File: src/rtl/pipe_cleaner_pkg.sv
// Shared types for the pipe cleaner controller.
//   state_e : controller FSM states
//   cmd_e   : one-hot-free command encoding (at most one command per cycle)
//   T_*     : {head, side, barrier} sensor tuples used by the transition table
package pipe_cleaner_pkg;
  typedef enum logic [2:0] {
    ST_RESET, ST_FIRST_MOVE, ST_SEARCH, ST_ROTATE, ST_FOLLOW, ST_STAND_BY, ST_FAULT
  } state_e;

  typedef enum logic [1:0] {CMD_NONE, CMD_FRONT, CMD_TURN, CMD_REMOVE} cmd_e;

  localparam logic [2:0] T_010 = 3'b010;
  localparam logic [2:0] T_011 = 3'b011;
  localparam logic [2:0] T_110 = 3'b110;
endpackage

File: src/rtl/pipe_cleaner_ctrl_if.sv
// Sensor/command bundle between the sensor front-end, the controller and the
// motor/brush drivers.
//   master : sensor side (drives sensors + follow_right, observes commands)
//   slave  : controller side
interface pipe_cleaner_ctrl_if #(parameter int STEP_W = 8);
  logic              head, left, right, under, barrier, follow_right;
  logic              front, turn, turn_dir, remove, done, fault;
  logic [STEP_W-1:0] steps;

  modport master (output head, left, right, under, barrier, follow_right,
                  input  front, turn, turn_dir, remove, done, fault, steps);
  modport slave  (input  head, left, right, under, barrier, follow_right,
                  output front, turn, turn_dir, remove, done, fault, steps);
endinterface

File: src/rtl/pipe_cleaner_limit_cnt.sv
// Consecutive-event counter.
//   clock, reset : clock, synchronous active-high reset
//   inc          : event occurred this cycle
//   clr          : streak broken this cycle (wins over inc)
//   at_max       : count has reached MAX
module pipe_cleaner_limit_cnt #(
  parameter int MAX = 16
) (
  input  logic clock,
  input  logic reset,
  input  logic inc,
  input  logic clr,
  output logic at_max
);
  localparam int W = $clog2(MAX + 1);

  logic [W-1:0] cnt_q, cnt_d;

  assign at_max = (cnt_q == W'(MAX));

  always_comb begin
    cnt_d = cnt_q;
    if (clr)                 cnt_d = '0;
    else if (inc && !at_max) cnt_d = cnt_q + 1'b1;
  end

  always_ff @(posedge clock) begin
    if (reset) cnt_q <= '0;
    else       cnt_q <= cnt_d;
  end
endmodule

File: src/rtl/pipe_cleaner_ctrl.sv
// Wall-following pipe-cleaning robot controller with registered commands,
// runtime wall selection, remove/turn stall detection and a step odometer.
//   clock, reset : clock, synchronous active-high reset
//   bus (slave)  : sensors in (head/left/right/under/barrier/follow_right),
//                  commands out (front/turn/turn_dir/remove/done/fault/steps)
module pipe_cleaner_ctrl
  import pipe_cleaner_pkg::*;
#(
  parameter int REMOVE_MAX = 16,
  parameter int TURN_MAX   = 8,
  parameter int STEP_W     = 8
) (
  input logic                clock,
  input logic                reset,
  pipe_cleaner_ctrl_if.slave bus
);
  state_e            state_q, state_d;
  cmd_e              cmd_q, cmd_d;
  logic              turn_dir_q, turn_dir_d;
  logic [STEP_W-1:0] steps_q, steps_d;
  logic              side;
  logic [2:0]        tup;
  logic              rem_at_max, turn_at_max;

  // Counters see the command being registered this edge, so at_max reflects
  // the streak of commands already issued.
  pipe_cleaner_limit_cnt #(.MAX(REMOVE_MAX)) u_rem_cnt (
    .clock(clock), .reset(reset),
    .inc(cmd_d == CMD_REMOVE), .clr(cmd_d != CMD_REMOVE), .at_max(rem_at_max));

  pipe_cleaner_limit_cnt #(.MAX(TURN_MAX)) u_turn_cnt (
    .clock(clock), .reset(reset),
    .inc(cmd_d == CMD_TURN), .clr(cmd_d != CMD_TURN), .at_max(turn_at_max));

  assign side = turn_dir_q ? bus.right : bus.left;
  assign tup  = {bus.head, side, bus.barrier};

  always_comb begin
    state_d    = state_q;
    cmd_d      = CMD_NONE;
    turn_dir_d = turn_dir_q;
    case (state_q)
      ST_RESET: begin
        state_d    = ST_FIRST_MOVE;
        turn_dir_d = bus.follow_right;
      end
      ST_STAND_BY, ST_FAULT: ;  // absorbing until reset
      default: begin
        if (bus.under && state_q != ST_FIRST_MOVE) state_d = ST_STAND_BY;
        else if (bus.head && bus.barrier)          state_d = ST_STAND_BY;
        else begin
          case (state_q)
            ST_FIRST_MOVE: begin
              if (tup == T_010)      begin state_d = ST_SEARCH; cmd_d = CMD_FRONT; end
              else if (tup == T_011) cmd_d = CMD_REMOVE;
              else                   cmd_d = CMD_TURN;
            end
            ST_SEARCH: begin
              case (tup)
                T_010:   cmd_d = CMD_FRONT;
                T_110:   begin state_d = ST_ROTATE; cmd_d = CMD_TURN;   end
                T_011:   begin state_d = ST_FOLLOW; cmd_d = CMD_REMOVE; end
                default: begin state_d = ST_FOLLOW; cmd_d = CMD_TURN;   end
              endcase
            end
            ST_ROTATE: begin
              case (tup)
                T_010:   begin state_d = ST_SEARCH; cmd_d = CMD_FRONT;  end
                T_011:   begin state_d = ST_FOLLOW; cmd_d = CMD_REMOVE; end
                default: cmd_d = CMD_TURN;
              endcase
            end
            ST_FOLLOW: begin
              // head&barrier already handled above, so head=1 implies barrier=0
              if (!bus.head) begin
                if (bus.barrier) cmd_d = CMD_REMOVE;
                else begin state_d = ST_SEARCH; cmd_d = CMD_FRONT; end
              end else begin
                cmd_d = CMD_TURN;
                if (side) state_d = ST_ROTATE;
              end
            end
            default: ;
          endcase
          // Stall: table wants one more remove/turn than allowed
          if ((cmd_d == CMD_REMOVE && rem_at_max) || (cmd_d == CMD_TURN && turn_at_max)) begin
            state_d = ST_FAULT;
            cmd_d   = CMD_NONE;
          end
        end
      end
    endcase

    steps_d = steps_q;
    if (cmd_d == CMD_FRONT && steps_q != {STEP_W{1'b1}}) steps_d = steps_q + 1'b1;
  end

  always_ff @(posedge clock) begin
    if (reset) begin
      state_q    <= ST_RESET;
      cmd_q      <= CMD_NONE;
      turn_dir_q <= 1'b0;
      steps_q    <= '0;
    end else begin
      state_q    <= state_d;
      cmd_q      <= cmd_d;
      turn_dir_q <= turn_dir_d;
      steps_q    <= steps_d;
    end
  end

  assign bus.front    = (cmd_q == CMD_FRONT);
  assign bus.turn     = (cmd_q == CMD_TURN);
  assign bus.remove   = (cmd_q == CMD_REMOVE);
  assign bus.turn_dir = turn_dir_q;
  assign bus.done     = (state_q == ST_STAND_BY);
  assign bus.fault    = (state_q == ST_FAULT);
  assign bus.steps    = steps_q;
endmodule

File: src/flat_wrapper.sv
// flat-port wrapper written by rule: the top's interface ports become plain ports
module pipe_cleaner_ctrl_flat import pipe_cleaner_pkg::*;
#(
  parameter int REMOVE_MAX = 16,
  parameter int TURN_MAX   = 8,
  parameter int STEP_W     = 8
)
  (clock, reset, bus_head, bus_left, bus_right, bus_under, bus_barrier, bus_follow_right, bus_front, bus_turn, bus_turn_dir, bus_remove, bus_done, bus_fault, bus_steps);
  pipe_cleaner_ctrl_if #(.STEP_W(STEP_W)) bus_i ();
  input logic clock;
  input logic reset;
  input wire logic [$bits(bus_i.head)-1:0] bus_head;
  input wire logic [$bits(bus_i.left)-1:0] bus_left;
  input wire logic [$bits(bus_i.right)-1:0] bus_right;
  input wire logic [$bits(bus_i.under)-1:0] bus_under;
  input wire logic [$bits(bus_i.barrier)-1:0] bus_barrier;
  input wire logic [$bits(bus_i.follow_right)-1:0] bus_follow_right;
  output wire logic [$bits(bus_i.front)-1:0] bus_front;
  output wire logic [$bits(bus_i.turn)-1:0] bus_turn;
  output wire logic [$bits(bus_i.turn_dir)-1:0] bus_turn_dir;
  output wire logic [$bits(bus_i.remove)-1:0] bus_remove;
  output wire logic [$bits(bus_i.done)-1:0] bus_done;
  output wire logic [$bits(bus_i.fault)-1:0] bus_fault;
  output wire logic [$bits(bus_i.steps)-1:0] bus_steps;
  assign bus_i.head = bus_head;
  assign bus_i.left = bus_left;
  assign bus_i.right = bus_right;
  assign bus_i.under = bus_under;
  assign bus_i.barrier = bus_barrier;
  assign bus_i.follow_right = bus_follow_right;
  assign bus_front = bus_i.front;
  assign bus_turn = bus_i.turn;
  assign bus_turn_dir = bus_i.turn_dir;
  assign bus_remove = bus_i.remove;
  assign bus_done = bus_i.done;
  assign bus_fault = bus_i.fault;
  assign bus_steps = bus_i.steps;
  pipe_cleaner_ctrl #(.REMOVE_MAX(REMOVE_MAX), .TURN_MAX(TURN_MAX), .STEP_W(STEP_W)) u_core (.clock(clock), .reset(reset), .bus(bus_i));
endmodule
File: config.mk
export PLATFORM = ihp-sg13g2
export DESIGN_NAME = pipe_cleaner_ctrl_flat
export DESIGN_NICKNAME = d
export VERILOG_FILES = /design/src/rtl/pipe_cleaner_pkg.sv /design/src/rtl/pipe_cleaner_ctrl_if.sv /design/src/rtl/pipe_cleaner_limit_cnt.sv /design/src/rtl/pipe_cleaner_ctrl.sv /design/src/flat_wrapper.sv
export SDC_FILE = /design/constraint.sdc
export NUM_CORES = 1
export LEC_CHECK = 0
export ABC_AREA = 1
export BUFFER_PORTS_ARGS = -buffer_cell sg13g2_buf_4
export CORE_MARGIN = 30
export CORE_UTILIZATION = 61
export DETAILED_ROUTE_END_ITERATION = 16
export PLACE_DENSITY = 0.95
export SLEW_MARGIN = 30
export SYNTH_ARGS = -nofsm -noshare
export SYNTH_HDL_FRONTEND = slang
export SYNTH_SLANG_ARGS = --single-unit
File: constraint.sdc
create_clock -name clock -period 3.1 [get_ports clock]
set_input_delay 0.465 -clock clock [delete_from_list [all_inputs] [get_ports clock]]
set_output_delay 0.465 -clock clock [all_outputs]
set_load 0.01 [all_outputs]
==> results.py, run 1 <==
metrics = {
    "synthesis": {
        "yosys_most_used_dff": "dfrbpq_1",
        "yosys.area.top_type_share_pct": 44.3,
        "synth_commonest_cells": "nor2_1, nand2_1, dfrbpq_1, inv_1, nor3_1",
        "syn-cell-area_sq_um": 2550,
        "yosys_warnings": 1,
        "synth.largest_area_cell": "dfrbpq_1",
        "synthTopCellsByArea": "dfrbpq_1, nor2_1, nand2_1",
        "synth_most_common_cell": "nor2_1",
        "yosysUniqueCellTypes": 21,
        "yosysSeqAreaShare_pct": 44.3,
        "ys_ff_latch": 23,
        "avgSynthCellArea_sq_um": 13.1,
        "netlist_instances": 195,
    },
    "detailed_routing": {
        "metal2_length_mm": 2.36,
        "route.metal4.wl_um": 92,
        "ant_nets": 0,
        "vias": 1232,
        "vias_per_cell": 5.05,
        "metal3_length_mm": 1.76,
        "drc": 0,
        "first_pass_iters": 8,
        "wire_per_inst_um": 17.3,
        "drtIter0Drc": 59,
        "wirelength_mm": 4.22,
    },
    "worst_hold_path": {
        "hold_path_class": "flop to flop",
    },
    "global_routing": {
        "grt_pass1_wl_mm": 6.84,
        "grt_pass1_vias": 1249,
        "track_usage_pct": 3.85,
        "grt_max_degree": 8,
        "grt_overflow": 0,
        "antenna_found_initial": 0,
    },
    "floorplan": {
        "core_sq_um": 4130,
        "start_util_pct": 61.6,
        "die_x_um": 125,
        "die_area_sq_um": 15500,
        "tap_cells": 0,
        "num_io_pins": 22,
        "rows": 17,
        "die_h_um": 125,
    },
    "timing": {
        "slew_violations": 0,
        "fin_tns_setup_ns": 0,
        "finalCritPeriodShare_pct": 49.4,
        "finalHoldViolations": 0,
        "finalSetupViolCount": 0,
        "drv_fanout": 0,
        "fin_skew_ns": 0.00433,
        "fmax_mhz": 653,
        "period_needed_ns": 1.53,
        "worst_pin_slew_ns": 0.251,
        "relSlewSlack_pct": 90.0,
        "rsz0062_at_grt": "no",
    },
    "final_layout": {
        "nFillCells": 214,
        "drive_above_1_share_pct": 19.7,
        "antenna_cells": 0,
        "fin_cells": 244,
        "nNetsFinal": 253,
        "area_delta_synth_final_pct": 20.0,
    },
    "worst_setup_path": {
        "path_class": "input pin to flop",
        "cp_slowest_cell": "nand3_1",
        "cp_max_fo": 7,
        "reg2reg_slack_ns": 1.63,
        "crit_path_start_kind": "input pin",
        "critPathBufInv": 1,
        "crit_family": "simple AND/OR/NAND/NOR gates",
        "endpoint_kind": "flop",
        "cp.required_ns": 3.19,
        "worstPathCellList": "buf_4, nand2_1, nand2_2, nand2_1, nand2_1, nand2b_2, nand3_1, nand3_1, nor2b_2, nand2b_1, nand2_1, nor2_1",
        "cpPeakStageDelay_ns": 0.26,
        "crit_top_cell": "nand2_1",
        "crit_arrival_ns": 1.62,
    },
    "clock_tree": {
        "tritoncts": "built",
        "cts_hold_buf": 0,
        "worstSkewPairLatency_ns": 0.20,
        "cts.sinks": 23,
        "cts_resized": 0,
        "clkTransAtPathRegs_ns": 0.06,
        "clockRootBuffer": "buf_2",
        "cts_buffer_depth": 2,
        "cts_inserted_buffers": 5,
        "h-tree-depth": 2,
        "cts_setup_buffers": 0,
    },
    "pwr": {
        "peakVddDrop_v": 0.00182,
        "pwr-share-clk_pct": 10.8,
        "intPower_mw": 0.596,
        "power.share.combinational_pct": 34.0,
        "total_leakage_power_nw": 79.2,
        "pwr-share-seq_pct": 55.1,
        "power_switching_mw": 0.265,
        "sw_frac_of_total_pct": 30.7,
        "power_density_nw_per_um2": 282,
    },
    "run_status": {
        "status": "completed",
    },
    "placement": {
        "hpwl_mm": 3.47,
        "dp.cells": 238,
        "routabilityCongestion": 0.506,
        "numPortBuffers": 21,
    },
    "flow_run": {
        "drv_cap": 0,
    },
}
[path summary, 6_finish.rpt]
| check | end | depth (start not counted) | startpoint |
|---|---|---|---|
| max | u_core.bus.steps[1]$_SDFFE_PP0P_ | 12 | bus_right |
| min | u_core.u_turn_cnt.cnt_q[0]$_SDFFE_PP0P_ | 1 | u_core.u_turn_cnt.cnt_q[0]$_SDFFE_PP0P_ |
| max reg2reg | u_core.bus.steps[1]$_SDFFE_PP0P_ | 12 | u_core.state_q[0]$_SDFFE_PP0P_ |
| min reg2reg | u_core.u_turn_cnt.cnt_q[0]$_SDFFE_PP0P_ | 1 | u_core.u_turn_cnt.cnt_q[0]$_SDFFE_PP0P_ |
[cells in the final DEF (no fill, tap or decap), types with 4 or more instances in the layout]
cell      count
nand2b_1      5
inv_1        23
nor3_1       16
nor2b_1       6
nand2_2       9
buf_2         5
tiehi        23
a21oi_1       7
nor2b_2       4
buf_4        21
nand2_1      34
nand3_1      10
dfrbpq_1     23
nor2_1       39
[per-layer routing]
metal,vias up,global-route usage [%],part of all wire (%)
Metal5,-,0,0
Metal3,19,5.71,42
Metal2,510,10.2,56
Metal1,703,-,-
Metal4,0,0,2.2
[kinds of logic after synthesis]
| group | Yosys count | share of synthesized area [%] |
|---|---|---|
| other | 1 | 0.285 |
| buffers and inverters | 27 | 6.56 |
| and+or+nand+nor | 131 | 43.6 |
| DFF | 23 | 44.3 |
| xor gates and xnor gates | 3 | 1.71 |
| AOI/OAI and AO/OA | 10 | 3.63 |
[final cells by class]
type	count	area, sq um	area share [%]
flip-flops and latches	23	1130	36.9
multi-input cells	144	1240	40.8
clock inverters	1	5.44	0.178
clock buffers	5	45.4	1.49
tie cells	23	167	5.47
inverters	26	152	4.99
repair buffers	22	312	10.2
[per-stage QoR]
step           setup WS, ns  instance area (sq um)  util [%]  power, mW  hold slack (ns)
3_3_place_gp           1.44                   3000      72.7      0.764            0.256
3_5_place_dp           1.37                   3000      72.7      0.773            0.266
4_1_cts                1.59                   3050      73.9      0.864            0.285
5_1_grt                1.48                   3050      73.9      0.910            0.300
2_1_floorplan          1.71                   2710         -      0.700            0.244
6_report               1.57                   3050      73.9      0.861            0.286
[registers in the layout, indices dropped and copies added (netlist names)]
register / cells
u_core.bus.steps: 8
u_core.cmd_q: 2
u_core.bus.turn_dir: 1
u_core.u_turn_cnt.cnt_q: 4
u_core.state_q: 3
u_core.u_rem_cnt.cnt_q: 5
[power by group through the flow]
stage	registers, mW	logic [mW]	clock network [mW]
final	0.475	0.293	0.0933
after global routing	0.477	0.326	0.107
after CTS	0.474	0.293	0.0971
after detailed placement	0.483	0.290	0
after global placement	0.481	0.282	0
after floorplan	0.480	0.220	0
Power figures use the tool's default switching activity.
==> run 2, diff against run 1 <==
CORE_UTILIZATION = 51   (was 61)
PLACE_DENSITY = 0.87   (was 0.95)
clock period = 1.4 ns   (was 3.1 ns; I/O delays follow)
==> results.py, run 2 (synthesis results as in run 1) <==
metrics = {
    "run_status": {
        "status": "completed",
    },
    "final_layout": {
        "antenna_cells": 0,
        "final_cell_mix": "nor2_1, nand2_1, buf_4",
        "nFillCells": 257,
        "seq_area_sq_um": 1130,
        "multi_input_area_sq_um": 1280,
        "largest_reg_flops": 8,
        "fin_util_pct": 66.4,
        "area_delta_synth_final_pct": 24.3,
        "nNetsFinal": 258,
        "drive_above_1_share_pct": 23.7,
        "final_common_cell": "nor2_1",
        "fin_area_sq_um": 3160,
    },
    "global_routing": {
        "grt_max_degree": 8,
        "grt_pass1_wl_mm": 7.05,
        "track_usage_pct": 3.56,
        "antenna_found_initial": 0,
        "grt_pass1_vias": 1272,
        "grt_overflow": 0,
    },
    "clock_tree": {
        "h-tree-depth": 2,
        "cts_inserted_buffers": 5,
        "clkTransAtPathRegs_ns": 0.05,
        "tritoncts": "built",
        "cts_hold_buf": 0,
        "clockRootBuffer": "buf_4",
        "cts_buffer_depth": 2,
        "worstSkewPairLatency_ns": 0.19,
        "cts.sinks": 23,
    },
    "detailed_routing": {
        "wire_per_inst_um": 17.7,
        "first_pass_iters": 4,
        "ant_nets": 0,
        "route.metal4.wl_um": 86,
        "drc": 0,
        "drtIter0Drc": 35,
        "wirelength_mm": 4.41,
        "highest_layer": "Metal5",
        "vias": 1249,
        "vias_per_cell": 5.02,
        "metal2_length_mm": 2.45,
        "metal3_length_mm": 1.86,
    },
    "worst_setup_path": {
        "reg2reg_slack_ns": 0.1,
        "crit_arrival_ns": 1.35,
        "regToRegStartpoint": "u_core.state_q[1]$_SDFFE_PP0P_",
        "cp_max_fo": 5,
        "endpoint_kind": "flop",
        "crit_path_start_kind": "flop",
        "regToRegEndpoint": "u_core.u_rem_cnt.cnt_q[2]$_SDFFE_PP0P_",
        "rr_worst_depth": 11,
        "path_class": "flop to flop",
        "cp.required_ns": 1.45,
        "crit_start": "u_core.state_q[1]$_SDFFE_PP0P_",
    },
    "floorplan": {
        "rows": 18,
        "die_x_um": 131,
        "tap_cells": 0,
        "num_io_pins": 22,
        "core_sq_um": 4770,
        "start_util_pct": 53.4,
        "die_area_sq_um": 17100,
        "die_h_um": 131,
    },
    "pwr": {
        "power_switching_mw": 0.613,
        "peakVddDrop_v": 0.00955,
        "total_leakage_power_nw": 114,
        "pwr-share-clk_pct": 13.6,
        "power_density_nw_per_um2": 643,
        "power.share.combinational_pct": 34.1,
        "sw_frac_of_total_pct": 30.1,
        "pwr-share-seq_pct": 52.3,
        "intPower_mw": 1.42,
    },
    "timing": {
        "relSlewSlack_pct": 92.7,
        "fmax_mhz": 769,
        "slew_violations": 0,
        "fin_skew_ns": 0.00424,
        "finalSetupViolCount": 0,
        "drv_fanout": 0,
        "finalHoldViolations": 0,
        "worst_pin_slew_ns": 0.183,
        "fin_ws_ns": 0.0993,
        "period_needed_ns": 1.30,
        "finalCritPeriodShare_pct": 92.9,
    },
    "placement": {
        "hpwl_mm": 3.64,
        "numPortBuffers": 21,
        "routabilityCongestion": 0.504,
        "detailed_place.area_sq_um": 3020,
        "pre_cts_slack_ns": 0.00132,
    },
    "flow_run": {
        "drv_cap": 0,
    },
    "worst_hold_path": {
        "hold_path_depth": 2,
        "hold_path_class": "input pin to flop",
        "min_from": "reset",
        "whs_endpoint": "u_core.state_q[1]$_SDFFE_PP0P_",
    },
}
[run 2: worst max path at each step]
stage                                                         to  slack (ns)  cells after the start
after floorplan                 u_core.bus.steps[1]$_SDFFE_PP0P_        0.22                     13
after global placement          u_core.bus.steps[4]$_SDFFE_PP0P_        0.05                     12
after detailed placement        u_core.bus.steps[4]$_SDFFE_PP0P_       0.001                     12
after CTS                       u_core.bus.steps[1]$_SDFFE_PP0P_       0.003                     11
after global routing      u_core.u_rem_cnt.cnt_q[1]$_SDFFE_PP0P_       -0.02                     10
final                     u_core.u_rem_cnt.cnt_q[2]$_SDFFE_PP0P_         0.1                     11
[run 2: timing repair]
item	CTS	global route
setup buffers	0	3
setup endpoints to repair	3	19
gates resized for setup	0	9
pin swaps	1	2
[run 2: layer usage]
layer   vias to the layer above  track usage, %
Metal1                      709               -
Metal2                      521            9.17
Metal3                       17            5.48
Metal4                        2               0
Metal5                        -               0
[run 2: metrics by stage]
step                instances  power (mW)  hold WS, ns  setup TNS [ns]
global placement          240        1.70        0.256               0
global route              249        2.15        0.166         -0.0297
floorplan                 217        1.55        0.244               0
detailed placement        240        1.72        0.267               0
finish                    249        2.03        0.174               0
CTS                       246        2.00        0.171               0
[run 2: critical path, cell delays in order (launching register included)]
cell and delay, ns:
dfrbpq_1 0.23, nor2_2 0.09, nor2b_2 0.08, nand2_2 0.06, nand2_2 0.04, nand2_2 0.06, nand2b_1 0.06, nand4_1 0.12
buf_2 0.12, nor2_2 0.09, nand2b_2 0.10, nor3_1 0.11
[run 2: power by group through the flow]
stage                     Clock [mW]  Sequential [mW]  Combinational, mW
after floorplan                    0             1.06              0.487
after global routing           0.309             1.07              0.774
after global placement             0             1.07              0.636
final                          0.277             1.06              0.693
after CTS                      0.291             1.06              0.650
after detailed placement           0             1.07              0.646
[run 2: area by class of cell]
class	instances	area share, %
inverter	26	4.82
timing repair buffer	27	11.4
clock buffer	5	2.29
multi-input combinational	144	40.4
clock inverter	1	0.172
sequential	23	35.7
tie	23	5.28
